<file path="config.mk">
export PLATFORM = ihp-sg13g2
export DESIGN_NAME = iobuf_halfduplex_seq
export DESIGN_NICKNAME = d
export VERILOG_FILES = /design/src/rtl/iobuf_halfduplex_pkg.sv /design/src/rtl/iobuf_halfduplex_bit_timer.sv /design/src/rtl/iobuf_halfduplex_seq.sv
export SDC_FILE = /design/constraint.sdc
export NUM_CORES = 1
export LEC_CHECK = 0
export BUFFER_PORTS_ARGS = -buffer_cell sg13g2_buf_2
export CORE_UTILIZATION = 30
export DETAILED_ROUTE_END_ITERATION = 8
export PLACE_DENSITY_LB_ADDON = 0.2
export SLEW_MARGIN = 40
export SYNTH_ARGS = -nofsm -noshare
export SYNTH_HDL_FRONTEND = slang
export SYNTH_SLANG_ARGS = --single-unit
</file>
<file path="constraint.sdc">
create_clock -name clk -period 3.15 [get_ports clk]
set_input_delay 0.63 -clock clk [delete_from_list [all_inputs] [get_ports clk]]
set_output_delay 0.63 -clock clk [all_outputs]
set_load 0.01 [all_outputs]
</file>
<file path="src/rtl/iobuf_halfduplex_pkg.sv">
// rtl/iobuf_halfduplex_pkg.sv - shared state encoding and defaults for the half-duplex pad sequencer
package iobuf_halfduplex_pkg;

  localparam int DEF_DATA_W = 8;
  localparam int DEF_TA_CYC = 2;

  typedef enum logic [2:0] {
    ST_IDLE   = 3'd0,
    ST_TA_IN  = 3'd1,
    ST_DRIVE  = 3'd2,
    ST_TA_OUT = 3'd3,
    ST_SAMPLE = 3'd4
  } state_t;

endpackage

</file>
<file path="src/rtl/iobuf_halfduplex_bit_timer.sv">
// rtl/iobuf_halfduplex_bit_timer.sv - bit-period counter, flags the last and the middle cycle of each bit
module iobuf_halfduplex_bit_timer #(
  parameter int DIV_W = 8
) (
  input  logic             clk,
  input  logic             rst_n,
  input  logic             load,
  input  logic             run,
  input  logic [DIV_W-1:0] div,
  output logic             bit_end,
  output logic             mid_bit
);

  logic [DIV_W-1:0] div_q;
  logic [DIV_W-1:0] cnt;

  // The counter is parked at 0 outside DRIVE/SAMPLE so each bit starts cleanly.
  always_ff @(posedge clk or negedge rst_n) begin
    if (!rst_n) begin
      div_q <= '0;
      cnt   <= '0;
    end else if (load) begin
      div_q <= div;
      cnt   <= '0;
    end else if (run) begin
      cnt <= bit_end ? '0 : cnt + DIV_W'(1);
    end
  end

  assign bit_end = (cnt == div_q);
  assign mid_bit = (cnt == (div_q >> 1));

endmodule

</file>
<file path="src/rtl/iobuf_halfduplex_seq.sv">
// rtl/iobuf_halfduplex_seq.sv - half-duplex serial write/read sequencer for a tri-state pad buffer
module iobuf_halfduplex_seq
  import iobuf_halfduplex_pkg::*;
#(
  parameter int DATA_W = DEF_DATA_W,
  parameter int DIV_W  = 8,
  parameter int TA_CYC = DEF_TA_CYC
) (
  input  logic              clk,
  input  logic              rst_n,
  input  logic              start,
  input  logic              rnw,
  input  logic [DATA_W-1:0] wdata,
  input  logic [DIV_W-1:0]  div,
  output logic              busy,
  output logic              done,
  output logic [DATA_W-1:0] rdata,
  output logic              pad_i,
  output logic              pad_t,
  input  logic              pad_o
);

  localparam int IDX_W = $clog2(DATA_W + 1);
  localparam int TA_W  = $clog2(TA_CYC + 1);

  state_t            state;
  logic [DATA_W-1:0] wshift;
  logic [DATA_W-1:0] rshift;
  logic [DATA_W-1:0] rshift_nxt;
  logic [IDX_W-1:0]  bit_idx;
  logic [TA_W-1:0]   ta_cnt;
  logic              load;
  logic              run;
  logic              bit_end;
  logic              mid_bit;
  logic              last_bit;
  logic              ta_last;

  assign load     = (state == ST_IDLE) && start;
  assign run      = (state == ST_DRIVE) || (state == ST_SAMPLE);
  assign last_bit = (bit_idx == IDX_W'(DATA_W - 1));
  assign ta_last  = (ta_cnt == TA_W'(TA_CYC - 1));
  // With DIV=0 the sample point and the bit end coincide, so the final word must include this cycle's pad_o.
  assign rshift_nxt = mid_bit ? {rshift[DATA_W-2:0], pad_o} : rshift;

  iobuf_halfduplex_bit_timer #(
    .DIV_W (DIV_W)
  ) u_bit_timer (
    .clk     (clk),
    .rst_n   (rst_n),
    .load    (load),
    .run     (run),
    .div     (div),
    .bit_end (bit_end),
    .mid_bit (mid_bit)
  );

  always_ff @(posedge clk or negedge rst_n) begin
    if (!rst_n) begin
      state   <= ST_IDLE;
      wshift  <= '0;
      rshift  <= '0;
      bit_idx <= '0;
      ta_cnt  <= '0;
      busy    <= 1'b0;
      done    <= 1'b0;
      rdata   <= '0;
      pad_i   <= 1'b0;
      pad_t   <= 1'b1;
    end else begin
      done <= 1'b0;
      case (state)
        ST_IDLE: begin
          if (start) begin
            wshift  <= wdata;
            bit_idx <= '0;
            ta_cnt  <= '0;
            busy    <= 1'b1;
            state   <= rnw ? ST_SAMPLE : ST_TA_IN;
          end
        end
        ST_TA_IN: begin
          if (ta_last) begin
            state <= ST_DRIVE;
            pad_t <= 1'b0;
            pad_i <= wshift[DATA_W-1];
          end else begin
            ta_cnt <= ta_cnt + TA_W'(1);
          end
        end
        ST_DRIVE: begin
          if (bit_end) begin
            if (last_bit) begin
              state  <= ST_TA_OUT;
              pad_t  <= 1'b1;
              pad_i  <= 1'b0;
              ta_cnt <= '0;
            end else begin
              bit_idx <= bit_idx + IDX_W'(1);
              wshift  <= {wshift[DATA_W-2:0], 1'b0};
              pad_i   <= wshift[DATA_W-2];
            end
          end
        end
        ST_TA_OUT: begin
          if (ta_last) begin
            state <= ST_IDLE;
            busy  <= 1'b0;
            done  <= 1'b1;
          end else begin
            ta_cnt <= ta_cnt + TA_W'(1);
          end
        end
        ST_SAMPLE: begin
          rshift <= rshift_nxt;
          if (bit_end) begin
            if (last_bit) begin
              state <= ST_IDLE;
              busy  <= 1'b0;
              done  <= 1'b1;
              rdata <= rshift_nxt;
            end else begin
              bit_idx <= bit_idx + IDX_W'(1);
            end
          end
        end
        default: begin
          state <= ST_IDLE;
          busy  <= 1'b0;
          pad_t <= 1'b1;
          pad_i <= 1'b0;
        end
      endcase
    end
  end

endmodule
</file>
### Word level (Yosys, flattened, before mapping)

Index checks and enable logic that the tools add are counted.

| word-level totals | value |
|---|---|
| bits in registers | 53 |
| bits of input ports | 21 |
| output and inout port bits | 12 |
| word-level logic and storage cells | 97 |

| cells by class | value |
|---|---|
| add/subtract/negate cells | 3 |
| eq/ne operators | 19 |
| multiplexer cells | 42 |
| bitwise operators | 2 |
| reduce and logical (&&, ||, !) cells | 19 |

Operators with widths:

| operator | number |
|---|---|
| $mux W8 | 7 |
| $mux W3 | 8 |
| $ne A2 B2 Y1 const B | 8 |
| $pmux W8 S2 | 1 |
| $pmux W3 S5 | 1 |
| $mux W1 | 12 |
| $mux W4 | 3 |
| $reduce_and A4 Y1 | 3 |
| $reduce_and A5 Y1 | 2 |
| $add A8 B1 Y8 const B | 1 |
| $eq A8 B7 Y1 | 1 |
| $eq A8 B8 Y1 | 1 |
| $mux W2 | 4 |
| $pmux W4 S2 | 1 |
| $reduce_and A7 Y1 | 1 |
| $eq A3 B2 Y1 const B | 2 |
| $ne A2 B1 Y1 const B | 3 |
| $pmux W1 S3 | 2 |
| $pmux W2 S3 | 1 |
| $reduce_and A3 Y1 | 2 |
| $reduce_bool A2 Y1 | 3 |
| $reduce_or A2 Y1 | 3 |
| $add A4 B1 Y4 const B | 1 |
| $eq A4 B3 Y1 const B | 1 |
| other kinds (12) | 13 |

### Longest topological paths before layout

Gate-level depths: netlist of the first run.

| depth | value |
|---|---|
| word-level depth | 4 |
| gate-level depth with buffers | 8 |

### By module

From an unflattened synthesis of the first run, not the netlist that was laid out.

| second synthesis, totals | value |
|---|---|
| cell total of the unflattened synthesis | 271 |
| area total of the unflattened synthesis | 5236.1 um^2 |

By module, submodules not included:

| module | instances | cells each | area each (um^2) |
|---|---|---|---|
| iobuf_halfduplex_seq | 1 | 160 | 3309.5 |
| iobuf_halfduplex_bit_timer | 1 | 111 | 1926.6 |

### Worst setup path after synthesis of the first run

No wires, ideal clock.

| path | value |
|---|---|
| path kind | input to register |
| from | input start |
| to | register u_bit_timer.div_q[2] |
| setup time | 0.122 ns |
| arrival | 1.358 ns |
| data required time | 3.028 ns |
| path slack | 1.670 ns |
| cell stages on the path | 5 |
| cells stage by stage | nor2b_1 and2_1 buf_1 buf_1 mux2_1 |

| on the way | value |
|---|---|
| longest elaborated chain between the ends | 1 |

RTL lines:

| item | RTL line | source |
|---|---|---|
| start: declaration | iobuf_halfduplex_seq.sv:11 | `input logic start,` |
| $logic_and A1 B1 Y1 | iobuf_halfduplex_seq.sv:39 | `assign load = (state == ST_IDLE) && start;` |
| end signal: assignment | iobuf_halfduplex_bit_timer.sv:23 | `div_q <= div;` |
| end: declaration | iobuf_halfduplex_bit_timer.sv:14 | `logic [DIV_W-1:0] div_q;` |

Every way passes these cells.
A chain may end at the register's enable or synchronous reset.

### Final worst setup path of the first run

| path | value |
|---|---|
| from | input start |
| to | register wshift[5] |

| on the way | value |
|---|---|
| longest elaborated chain between the ends | 2 |

RTL lines:

| item | RTL line | source |
|---|---|---|
| $ne A2 B2 Y1 (no line) | n/a |  |
| $reduce_and A4 Y1 (no line) | n/a |  |
| end signal: assignment | iobuf_halfduplex_seq.sv:75 | `wshift <= wdata;` |
| end signal: assignment | iobuf_halfduplex_seq.sv:100 | `wshift <= {wshift[DATA_W-2:0], 1'b0};` |
| end: declaration | iobuf_halfduplex_seq.sv:27 | `logic [DATA_W-1:0] wshift;` |

Every way passes these cells.

==> out/metrics.yaml, run 1 <==
power:
  power_frac_seq: 0.606
  switching_share: 0.269
  p_total_w: 0.00207
  intPower_w: 0.00151
  pwr-share-clk: 0.122
  max-vdd-ir-drop_v: 0.00212
  p_leak_nw: 681
  p_comb_frac: 0.272
  power_density_nw_per_um2: 376
  switching_power_w: 0.000555
setup_path:
  worstPathArrival_ns: 1.70
  start_kind: "input port"
  r2r-end: "wshift[5]"
  ff2ff_path_depth: 7
  path_max_fanout: 8
  path_cells: "buf_2, nor2b_1, and2_1, a21oi_1, buf_1, o21ai_1, o21ai_1"
  end_kind: "flop"
  cpMaxStageDelayCell: "a21oi_1"
  path_class: "in2reg"
  crit_required_ns: 3.26
  crit_path_max_incr_delay_ns: 0.32
  ff2ff_setup_slack_ns: 1.61
  r2r-start: "state[0]"
  crit_top_cell: "o21ai_1"
sta:
  drv_fanout: 0
  fin_crit_ns: 1.59
  fin_skew_ns: 0.00673
  worst_slew_pin_slew_ns: 0.399
  slew_viol_final: 0
  fin_setup_tns_ns: 0
  final-setup-viol-count: 0
  final.period_utilization: 0.505
  rsz0062_at_grt: "no"
  hold_viol: 0
  fmax_mhz: 629
  worst_slack_ns: 1.56
  maxSlewHeadroom: 0.841
clock_tree:
  hold_buffers: 0
  clock_tree.buffer_depth: 2
  clk_latency_ns: 0.23
  numCtsBuffers: 9
  clkTransAtPathRegs_ns: 0.05
  post-cts-setup-buffers: 0
  cts-resized-gates: 0
  tritoncts: "done"
  h-tree-depth: 3
  cts_root_buf: "buf_4"
  cts_sinks: 53
run_status:
  status: "completed"
layout:
  finalInstanceArea_um2: 5490
  final_util: 0.342
  layout-drive-gt1-share: 0.153
  nNetsFinal: 340
  area_delta_synth_final_pct: 9.68
  antenna_cells: 0
place:
  place_ws_ns: 1.31
  place.gp.congestion: 0.448
  portBuffers: 32
  hpwl_mm: 6.52
  dpl_cell_area_um2: 5340
floorplanning:
  tap_cells: 0
  num_rows: 33
  initial_core_util: 0.312
  fp.dieArea_um2: 26900
  die_x_um: 164
  io_pins: 33
  fp.coreArea_um2: 16000
  die-height_um: 164
yosys:
  synth.distinct_cells: 31
  synth_most_common_cell: "dfrbpq_1"
  synth_common_cells: "dfrbpq_1, mux2_1, o21ai_1"
  synthCells: 267
  ys_seq_area_frac: 0.519
  ys_warn_count: 1
  yosysTopAreaCell: "dfrbpq_1"
  syn_area_per_cell_um2: 18.7
  ys_ff_latch: 53
  ys_top_cells_by_area: "dfrbpq_1, mux2_1, o21ai_1"
  synth_top_area_frac: 0.519
  synth_fp_nets: 288
  syn-cell-area_um2: 5000
  synth_flop_cell: "dfrbpq_1"
job:
  cap_violations: 0
worst_hold_path:
  min_to: "ta_cnt[1]"
  hold_path_class: "reg2reg"
  hold_depth: 2
  hold_start: "ta_cnt[1]"
global_route:
  grt_usage: 0.0455
  antenna_found_initial: 0
  overflow: 0
  grt_max_degree: 9
  grt_pass1_wl_mm: 13.9
  grt_pass1_vias: 2203
route:
  viasPerCell: 6.40
  dr.first_iter.drc_count: 97
  detail-route-antenna-nets: 0
  avgRoutedWirePerCell_um: 26.3
  first_pass_iters: 4
  vias: 2047
  drt-total-wl_mm: 8.41
  remaining_drc_errors: 0
==> worst max-delay path by stage <==
stage	to	start	slack, ns
after CTS	wshift[3]	start	1.56
after global routing	wshift[3]	state[0]	1.42
after detailed placement	wshift[3]	start	1.31
after floorplan	u_bit_timer.div_q[2]	start	1.67
final	wshift[5]	start	1.56
after global placement	wshift[5]	start	1.38
==> power groups by stage <==
stage          clock, W  combinational [W]  sequential [W]
3_5_place_dp          0           0.000561         0.00127
6_report       0.000251           0.000562         0.00125
4_1_cts        0.000263           0.000564         0.00125
2_1_floorplan         0           0.000435         0.00123
5_1_grt        0.000285           0.000634         0.00127
3_3_place_gp          0           0.000558         0.00127
==> area by class of cell <==
class	count	area, um^2
clock buffer	9	131
fill	1048	10600
inverter	9	49.0
multi-input combinational	194	2260
timing repair buffer	52	435
clock inverter	3	16.3
sequential	53	2600
==> worst max-delay path: cells and delay by family <==
kind / cells / cell delay, ns
AOI/OAI and AO/OA: 3 / 0.46
buffers and inverters: 2 / 0.31
and+or+nand+nor: 2 / 0.29
==> kinds of logic after synthesis <==
| logic type | after synthesis | synth area share |
|---|---|---|
| AO/OA/AOI/OAI | 58 | 0.117 |
| buffers and inverters | 20 | 0.0294 |
| XOR/XNOR | 21 | 0.0609 |
| multiplexers | 33 | 0.120 |
| AND/OR/NAND/NOR | 82 | 0.154 |
| flip-flops | 53 | 0.519 |
==> routing by layer <==
metal | routed length, um | track usage | vias up
Metal1 | - | - | 1091
Metal4 | 81 | 0.00102 | 0
Metal5 | 0 | 0 | -
Metal3 | 3930 | 0.0741 | 13
Metal2 | 4400 | 0.111 | 943
==> through the flow <==
stage / std cells / hold slack [ns]
floorplan: 267 / 0.259
global placement: 308 / 0.275
detailed placement: 308 / 0.284
CTS: 320 / 0.299
global route: 320 / 0.314
finish: 320 / 0.296
==> layout by cell type (no fill, tap or decap), types with 11 or more instances in the layout <==
cell type,synthesis,routed
buf_2,6,32
mux2_1,33,33
buf_1,4,20
dfrbpq_1,53,53
a21oi_1,15,15
xor2_1,11,11
o21ai_1,24,24
inv_1,9,12
nor2_1,18,18
==> flip-flops by register name (all words and copies together) (netlist names) <==
name               cells
rdata                  8
rshift                 8
u_bit_timer.cnt        8
u_bit_timer.div_q      8
wshift                 8
bit_idx                4
state                  3
ta_cnt                 2
busy                   1
done                   1
pad_i                  1
pad_t                  1
Note: power is estimated with default switching activity, not from simulation.
==> inputs of run 2 (changes only) <==
--- a/config.mk
+++ b/config.mk
@@ -5,6 +5,7 @@
 export SDC_FILE = /design/constraint.sdc
 export NUM_CORES = 1
 export LEC_CHECK = 0
+export ABC_AREA = 1
 export BUFFER_PORTS_ARGS = -buffer_cell sg13g2_buf_2
 export CORE_UTILIZATION = 30
 export DETAILED_ROUTE_END_ITERATION = 8
==> constraint.sdc (replaced) <==
create_clock -name clk -period 1.6 [get_ports clk]
set_input_delay 0.32 -clock clk [delete_from_list [all_inputs] [get_ports clk]]
set_output_delay 0.32 -clock clk [all_outputs]
set_load 0.01 [all_outputs]
==> run 2 against run 1 <==
Effect of this change: combinational power shrank 92%; first-iteration DRC count shrank 20%; die area down 1.8%; critical path depth up 1; worst hold slack got worse by 0.043 ns; final cell count rose by 22%; cell area is 0.89% lower; setup slack worse by 1.3 ns; power is 11% higher; critical endpoint is now rdata[3].
==> out/metrics.yaml, run 2 <==
setup_path:
  r2r-start: "u_bit_timer.cnt[4]"
  cp-startpoint: "u_bit_timer.cnt[4]"
  ff2ff_path_depth: 8
  end_kind: "flop"
  path_max_fanout: 8
  crit_required_ns: 1.73
  r2r-end: "rdata[3]"
  worstPathArrival_ns: 1.44
  path_class: "reg2reg"
  start_kind: "flop"
  ff2ff_setup_slack_ns: 0.28
  crit_end: "rdata[3]"
yosys:
  synth.distinct_cells: 25
  synthCells: 328
  ys_seq_area_frac: 0.531
  synth_top_area_frac: 0.531
  ys_ff_latch: 53
  ys_top_cells_by_area: "dfrbpq_1, nand2_1, o21ai_1"
  synth_common_cells: "nand2_1, dfrbpq_1, inv_1"
  synth_most_common_cell: "nand2_1"
  syn_area_per_cell_um2: 14.9
  ys_warn_count: 1
  synth_fp_nets: 349
  syn-cell-area_um2: 4890
  synth_flop_cell: "dfrbpq_1"
  yosysTopAreaCell: "dfrbpq_1"
floorplanning:
  fp.dieArea_um2: 26500
  io_pins: 33
  initial_core_util: 0.308
  die-height_um: 163
  die_x_um: 163
  tap_cells: 0
  num_rows: 33
  fp.coreArea_um2: 15900
sta:
  fin_crit_ns: 1.32
  rsz0062_at_grt: "no"
  slew_viol_final: 0
  worst_slew_pin_slew_ns: 0.230
  maxSlewHeadroom: 0.908
  fin_skew_ns: 0.00380
  drv_fanout: 0
  fmax_mhz: 760
  final.period_utilization: 0.823
  final-setup-viol-count: 0
  hold_viol: 0
  fin_setup_tns_ns: 0
route:
  first_pass_iters: 4
  viasPerCell: 5.72
  drt-total-wl_mm: 8.32
  vias: 2224
  avgRoutedWirePerCell_um: 21.4
  detail-route-antenna-nets: 0
  remaining_drc_errors: 0
  dr.first_iter.drc_count: 78
place:
  dp.cells: 377
  portBuffers: 32
  place.gp.congestion: 0.455
  hpwl_mm: 6.48
clock_tree:
  cts-resized-gates: 0
  cts_sinks: 53
  clkTransAtPathRegs_ns: 0.05
  clk_latency_ns: 0.24
  post-cts-setup-buffers: 0
  numCtsBuffers: 9
  hold_buffers: 0
  h-tree-depth: 3
  tritoncts: "done"
  clock_tree.buffer_depth: 2
  cts_root_buf: "buf_4"
layout:
  antenna_cells: 0
  fillers: 1071
  most-common-layout-cells: "nand2_1, dfrbpq_1, inv_1, o21ai_1, buf_2"
  nNetsFinal: 409
  area_delta_synth_final_pct: 11.2
  layout_commonest_cell: "nand2_1"
  layout-drive-gt1-share: 0.134
  finalNonFillerCells: 389
power:
  p_leak_nw: 665
  power_density_nw_per_um2: 421
  max-vdd-ir-drop_v: 0.00353
global_route:
  grt_max_degree: 9
  overflow: 0
  grt_pass1_wl_mm: 13.5
  antenna_found_initial: 0
  grt_pass1_vias: 2278
  grt_usage: 0.0456
run_status:
  status: "completed"
job:
  cap_violations: 0
worst_hold_path:
  hold_path_class: "in2reg"
## run 2: logic make-up after synthesis
kind of cell | count (synthesis) | share of synthesized area
AND/OR/NAND/NOR | 140 | 0.228
XOR/XNOR | 10 | 0.0297
flip-flops | 53 | 0.531
buffers and inverters | 55 | 0.0683
AO/OA/AOI/OAI | 65 | 0.124
multiplexers | 5 | 0.0186
## run 2: through the flow
stage                     utilization  hold slack, ns  area (um^2)  setup slack, ns  total power [W]
after floorplan                     -           0.256         4890            0.500          0.00177
after global placement          0.333           0.266         5290            0.280          0.00181
after detailed placement        0.333           0.268         5290            0.268          0.00181
after CTS                       0.343           0.241         5440            0.261          0.00231
after global routing            0.343           0.227         5440            0.107          0.00236
final                           0.343           0.252         5440            0.284          0.00229
## run 2: layout make-up
| class | instances | area [um^2] | area share |
|---|---|---|---|
| flip-flops and latches | 53 | 2600 | 0.477 |
| multi-input cells | 220 | 1960 | 0.360 |
| repair buffers | 55 | 466 | 0.0858 |
| inverters | 49 | 270 | 0.0497 |
| clock buffers | 9 | 131 | 0.0240 |
| clock inverters | 3 | 16.3 | 0.00300 |
## run 2: critical path: stages (launching register included)
cell and delay [ns]:
dfrbpq_1 0.24, xnor2_1 0.11, nand2_1 0.07, nor2_1 0.10, nand3_1 0.18, nor2_2 0.17
buf_2 0.16, buf_1 0.11, o21ai_1 0.06
## run 2: routing by layer
| metal | routed length, um | up-vias | GRT usage |
|---|---|---|---|
| Metal4 | 57 | 0 | 0 |
| Metal1 | - | 1211 | - |
| Metal3 | 3860 | 13 | 0.0767 |
| Metal2 | 4400 | 1000 | 0.109 |
| Metal5 | 0 | - | 0 |
## run 2: worst min-delay path by stage
| stage | from | endpoint | slack, ns | cells after the start |
|---|---|---|---|---|
| 2_1_floorplan | bit_idx[3] | bit_idx[3] | 0.26 | 2 |
| 4_1_cts | div[2] | u_bit_timer.div_q[2] | 0.24 | 3 |
| 5_1_grt | div[4] | u_bit_timer.div_q[4] | 0.23 | 3 |
| 3_3_place_gp | bit_idx[3] | bit_idx[3] | 0.27 | 2 |
| 3_5_place_dp | bit_idx[3] | bit_idx[3] | 0.27 | 2 |
| 6_report | div[4] | u_bit_timer.div_q[4] | 0.25 | 3 |
## run 2: report_power, final
| part | total, W | internal [W] | switching [W] |
|---|---|---|---|
| Sequential | 0.00174 | 0.00174 | 0.000000369 |
| Combinational | 0.0000459 | 0.0000195 | 0.0000264 |
| Clock | 0.000504 | 0.000213 | 0.000290 |
==> inputs of run 3 (changes only) <==
--- a/config.mk
+++ b/config.mk
@@ -5,7 +5,7 @@
 export SDC_FILE = /design/constraint.sdc
 export NUM_CORES = 1
 export LEC_CHECK = 0
-export ABC_AREA = 1
+export ABC_AREA = 0
 export BUFFER_PORTS_ARGS = -buffer_cell sg13g2_buf_2
 export CORE_UTILIZATION = 30
 export DETAILED_ROUTE_END_ITERATION = 8
==> constraint.sdc (replaced) <==
create_clock -name clk -period 1.3 [get_ports clk]
set_input_delay 0.26 -clock clk [delete_from_list [all_inputs] [get_ports clk]]
set_output_delay 0.26 -clock clk [all_outputs]
set_load 0.01 [all_outputs]
==> run 3 against run 2 <==
Effect of this change: setup slack lost 0.17 ns; clock power is 21% higher; wire length grew 5.9%; worst hold slack got worse by 0.058 ns; sequential power rose by 76%; flip-flop and latch count is the same; die area grew 1.8%; critical path type unchanged; critical endpoint is now state[0]; largest cell class unchanged; largest power group unchanged; highest routed layer is now Metal5.
==> out/metrics.yaml, run 3 (synthesis results as in run 1) <==
run_status:
  status: "completed"
global_route:
  grt_pass1_wl_mm: 14.3
  grt_max_degree: 9
  overflow: 0
  grt_pass1_vias: 2265
  antenna_found_initial: 0
  grt_usage: 0.0478
sta:
  fin_setup_tns_ns: 0
  slew_viol_final: 0
  hold_viol: 0
  fin_crit_ns: 1.18
  final-setup-viol-count: 0
  final.period_utilization: 0.910
  worst_slew_pin_slew_ns: 0.238
  rsz0062_at_grt: "no"
  fmax_mhz: 846
  fin_skew_ns: 0.00529
  maxSlewHeadroom: 0.905
  drv_fanout: 0
route:
  remaining_drc_errors: 0
  wl_metal2_mm: 4.81
  drt-total-wl_mm: 8.81
  dr_wl_metal4_um: 75
  vias: 2089
  viasPerCell: 6.13
  dr.first_iter.drc_count: 86
  routed-wl-metal3_mm: 3.91
  detail-route-antenna-nets: 0
  first_pass_iters: 4
  avgRoutedWirePerCell_um: 25.8
place:
  dp.cells: 325
  portBuffers: 32
  hpwl_mm: 6.85
  place.gp.congestion: 0.459
floorplanning:
  fp.dieArea_um2: 26900
  initial_core_util: 0.312
  num_rows: 33
  tap_cells: 0
  fp.coreArea_um2: 16000
  die_x_um: 164
  io_pins: 33
  die-height_um: 164
layout:
  finalNonFillerCells: 341
  layout_commonest_cell: "dfrbpq_1"
  nNetsFinal: 361
  area_delta_synth_final_pct: 15.0
  layout-drive-gt1-share: 0.214
  antenna_cells: 0
  most-common-layout-cells: "dfrbpq_1, buf_2, mux2_1, buf_1, o21ai_1"
clock_tree:
  h-tree-depth: 3
  cts_sinks: 53
  numCtsBuffers: 9
  tritoncts: "done"
  clkTransAtPathRegs_ns: 0.05
  cts_root_buf: "buf_4"
  clk_latency_ns: 0.24
  clock_tree.buffer_depth: 2
setup_path:
  start_kind: "flop"
  crit_path_max_incr_delay_ns: 0.26
  end_kind: "flop"
  cpMaxStageDelayCell: "dfrbpq_1"
  worstPathArrival_ns: 1.29
  path_cells: "buf_2, nand2b_1, a21oi_1, a221oi_1, o21ai_1, o21ai_1"
  crit_required_ns: 1.41
  path_class: "reg2reg"
  path_max_fanout: 8
  crit_top_cell: "o21ai_1"
worst_hold_path:
  hold_path_class: "in2reg"
job:
  cap_violations: 0
power:
  p_leak_nw: 665
  power_density_nw_per_um2: 893
  max-vdd-ir-drop_v: 0.00451
[run 3: cell types whose count changed in the layout (fill, tap and decap cells not counted), sizes merged, moves of 18 or more]
| cell | delta |
|---|---|
| o21ai | -19 |
| nand2 | -65 |
| buf | +18 |
| inv | -40 |
| mux2 | +28 |
[run 3: timing repair]
item,in CTS,in global routing
setup endpoints to repair,0,17
hold buffers,0,0
setup buffers,0,4
resized for setup,0,13
[run 3: per-stage QoR]
stage,power (W),utilization,instance area (um^2),setup slack [ns],hold slack (ns)
2_1_floorplan,0.00405,-,5000,0.0937,0.259
3_3_place_gp,0.00453,0.346,5550,0.0535,0.273
3_5_place_dp,0.00453,0.346,5550,0.0411,0.282
4_1_cts,0.00514,0.355,5690,0.0283,0.182
5_1_grt,0.00547,0.359,5750,0.0132,0.167
6_report,0.00514,0.359,5750,0.117,0.194
[run 3: area by class of cell]
class / count / area [um^2]
inverters: 9 / 49.0
flip-flops and latches: 53 / 2610
fillers: 1056 / 10300
multi-input cells: 194 / 2260
clock buffers: 9 / 131
repair buffers: 73 / 682
clock inverters: 3 / 16.3
[run 3: path summary, 6_finish.rpt]
path | from | to | slack, ns | cells after the start
setup / recovery | state[2] | state[0] | 0.12 | 6
hold / removal | wdata[0] | wshift[0] | 0.19 | 3
setup reg to reg | state[2] | state[0] | 0.12 | 6
hold reg to reg | ta_cnt[1] | ta_cnt[1] | 0.29 | 2
max in group asynchronous | rst_n | u_bit_timer.cnt[5] | 0.64 | 3
min in group asynchronous | rst_n | rdata[7] | 0.26 | 1
[run 3: where the power goes]
part	total, W	internal (W)	switching [W]
logic	0.00147	0.000701	0.000772
registers	0.00306	0.00280	0.000253
clock network	0.000610	0.000262	0.000347
[run 3: critical path: cells and delay by family (launching register included)]
family	cells	cell delay [ns]
AO/OA/AOI/OAI	4	0.52
flip-flops	1	0.26
buffers and inverters	1	0.16
AND/OR/NAND/NOR	1	0.10
[run 3: per-layer routing]
metal   global-route usage  part of all wire  vias up
Metal4                   0            0.0085        4
Metal1                   -                 -     1138
Metal3              0.0750              0.44       24
Metal5                   0            0.0010        -
Metal2               0.121              0.55      923
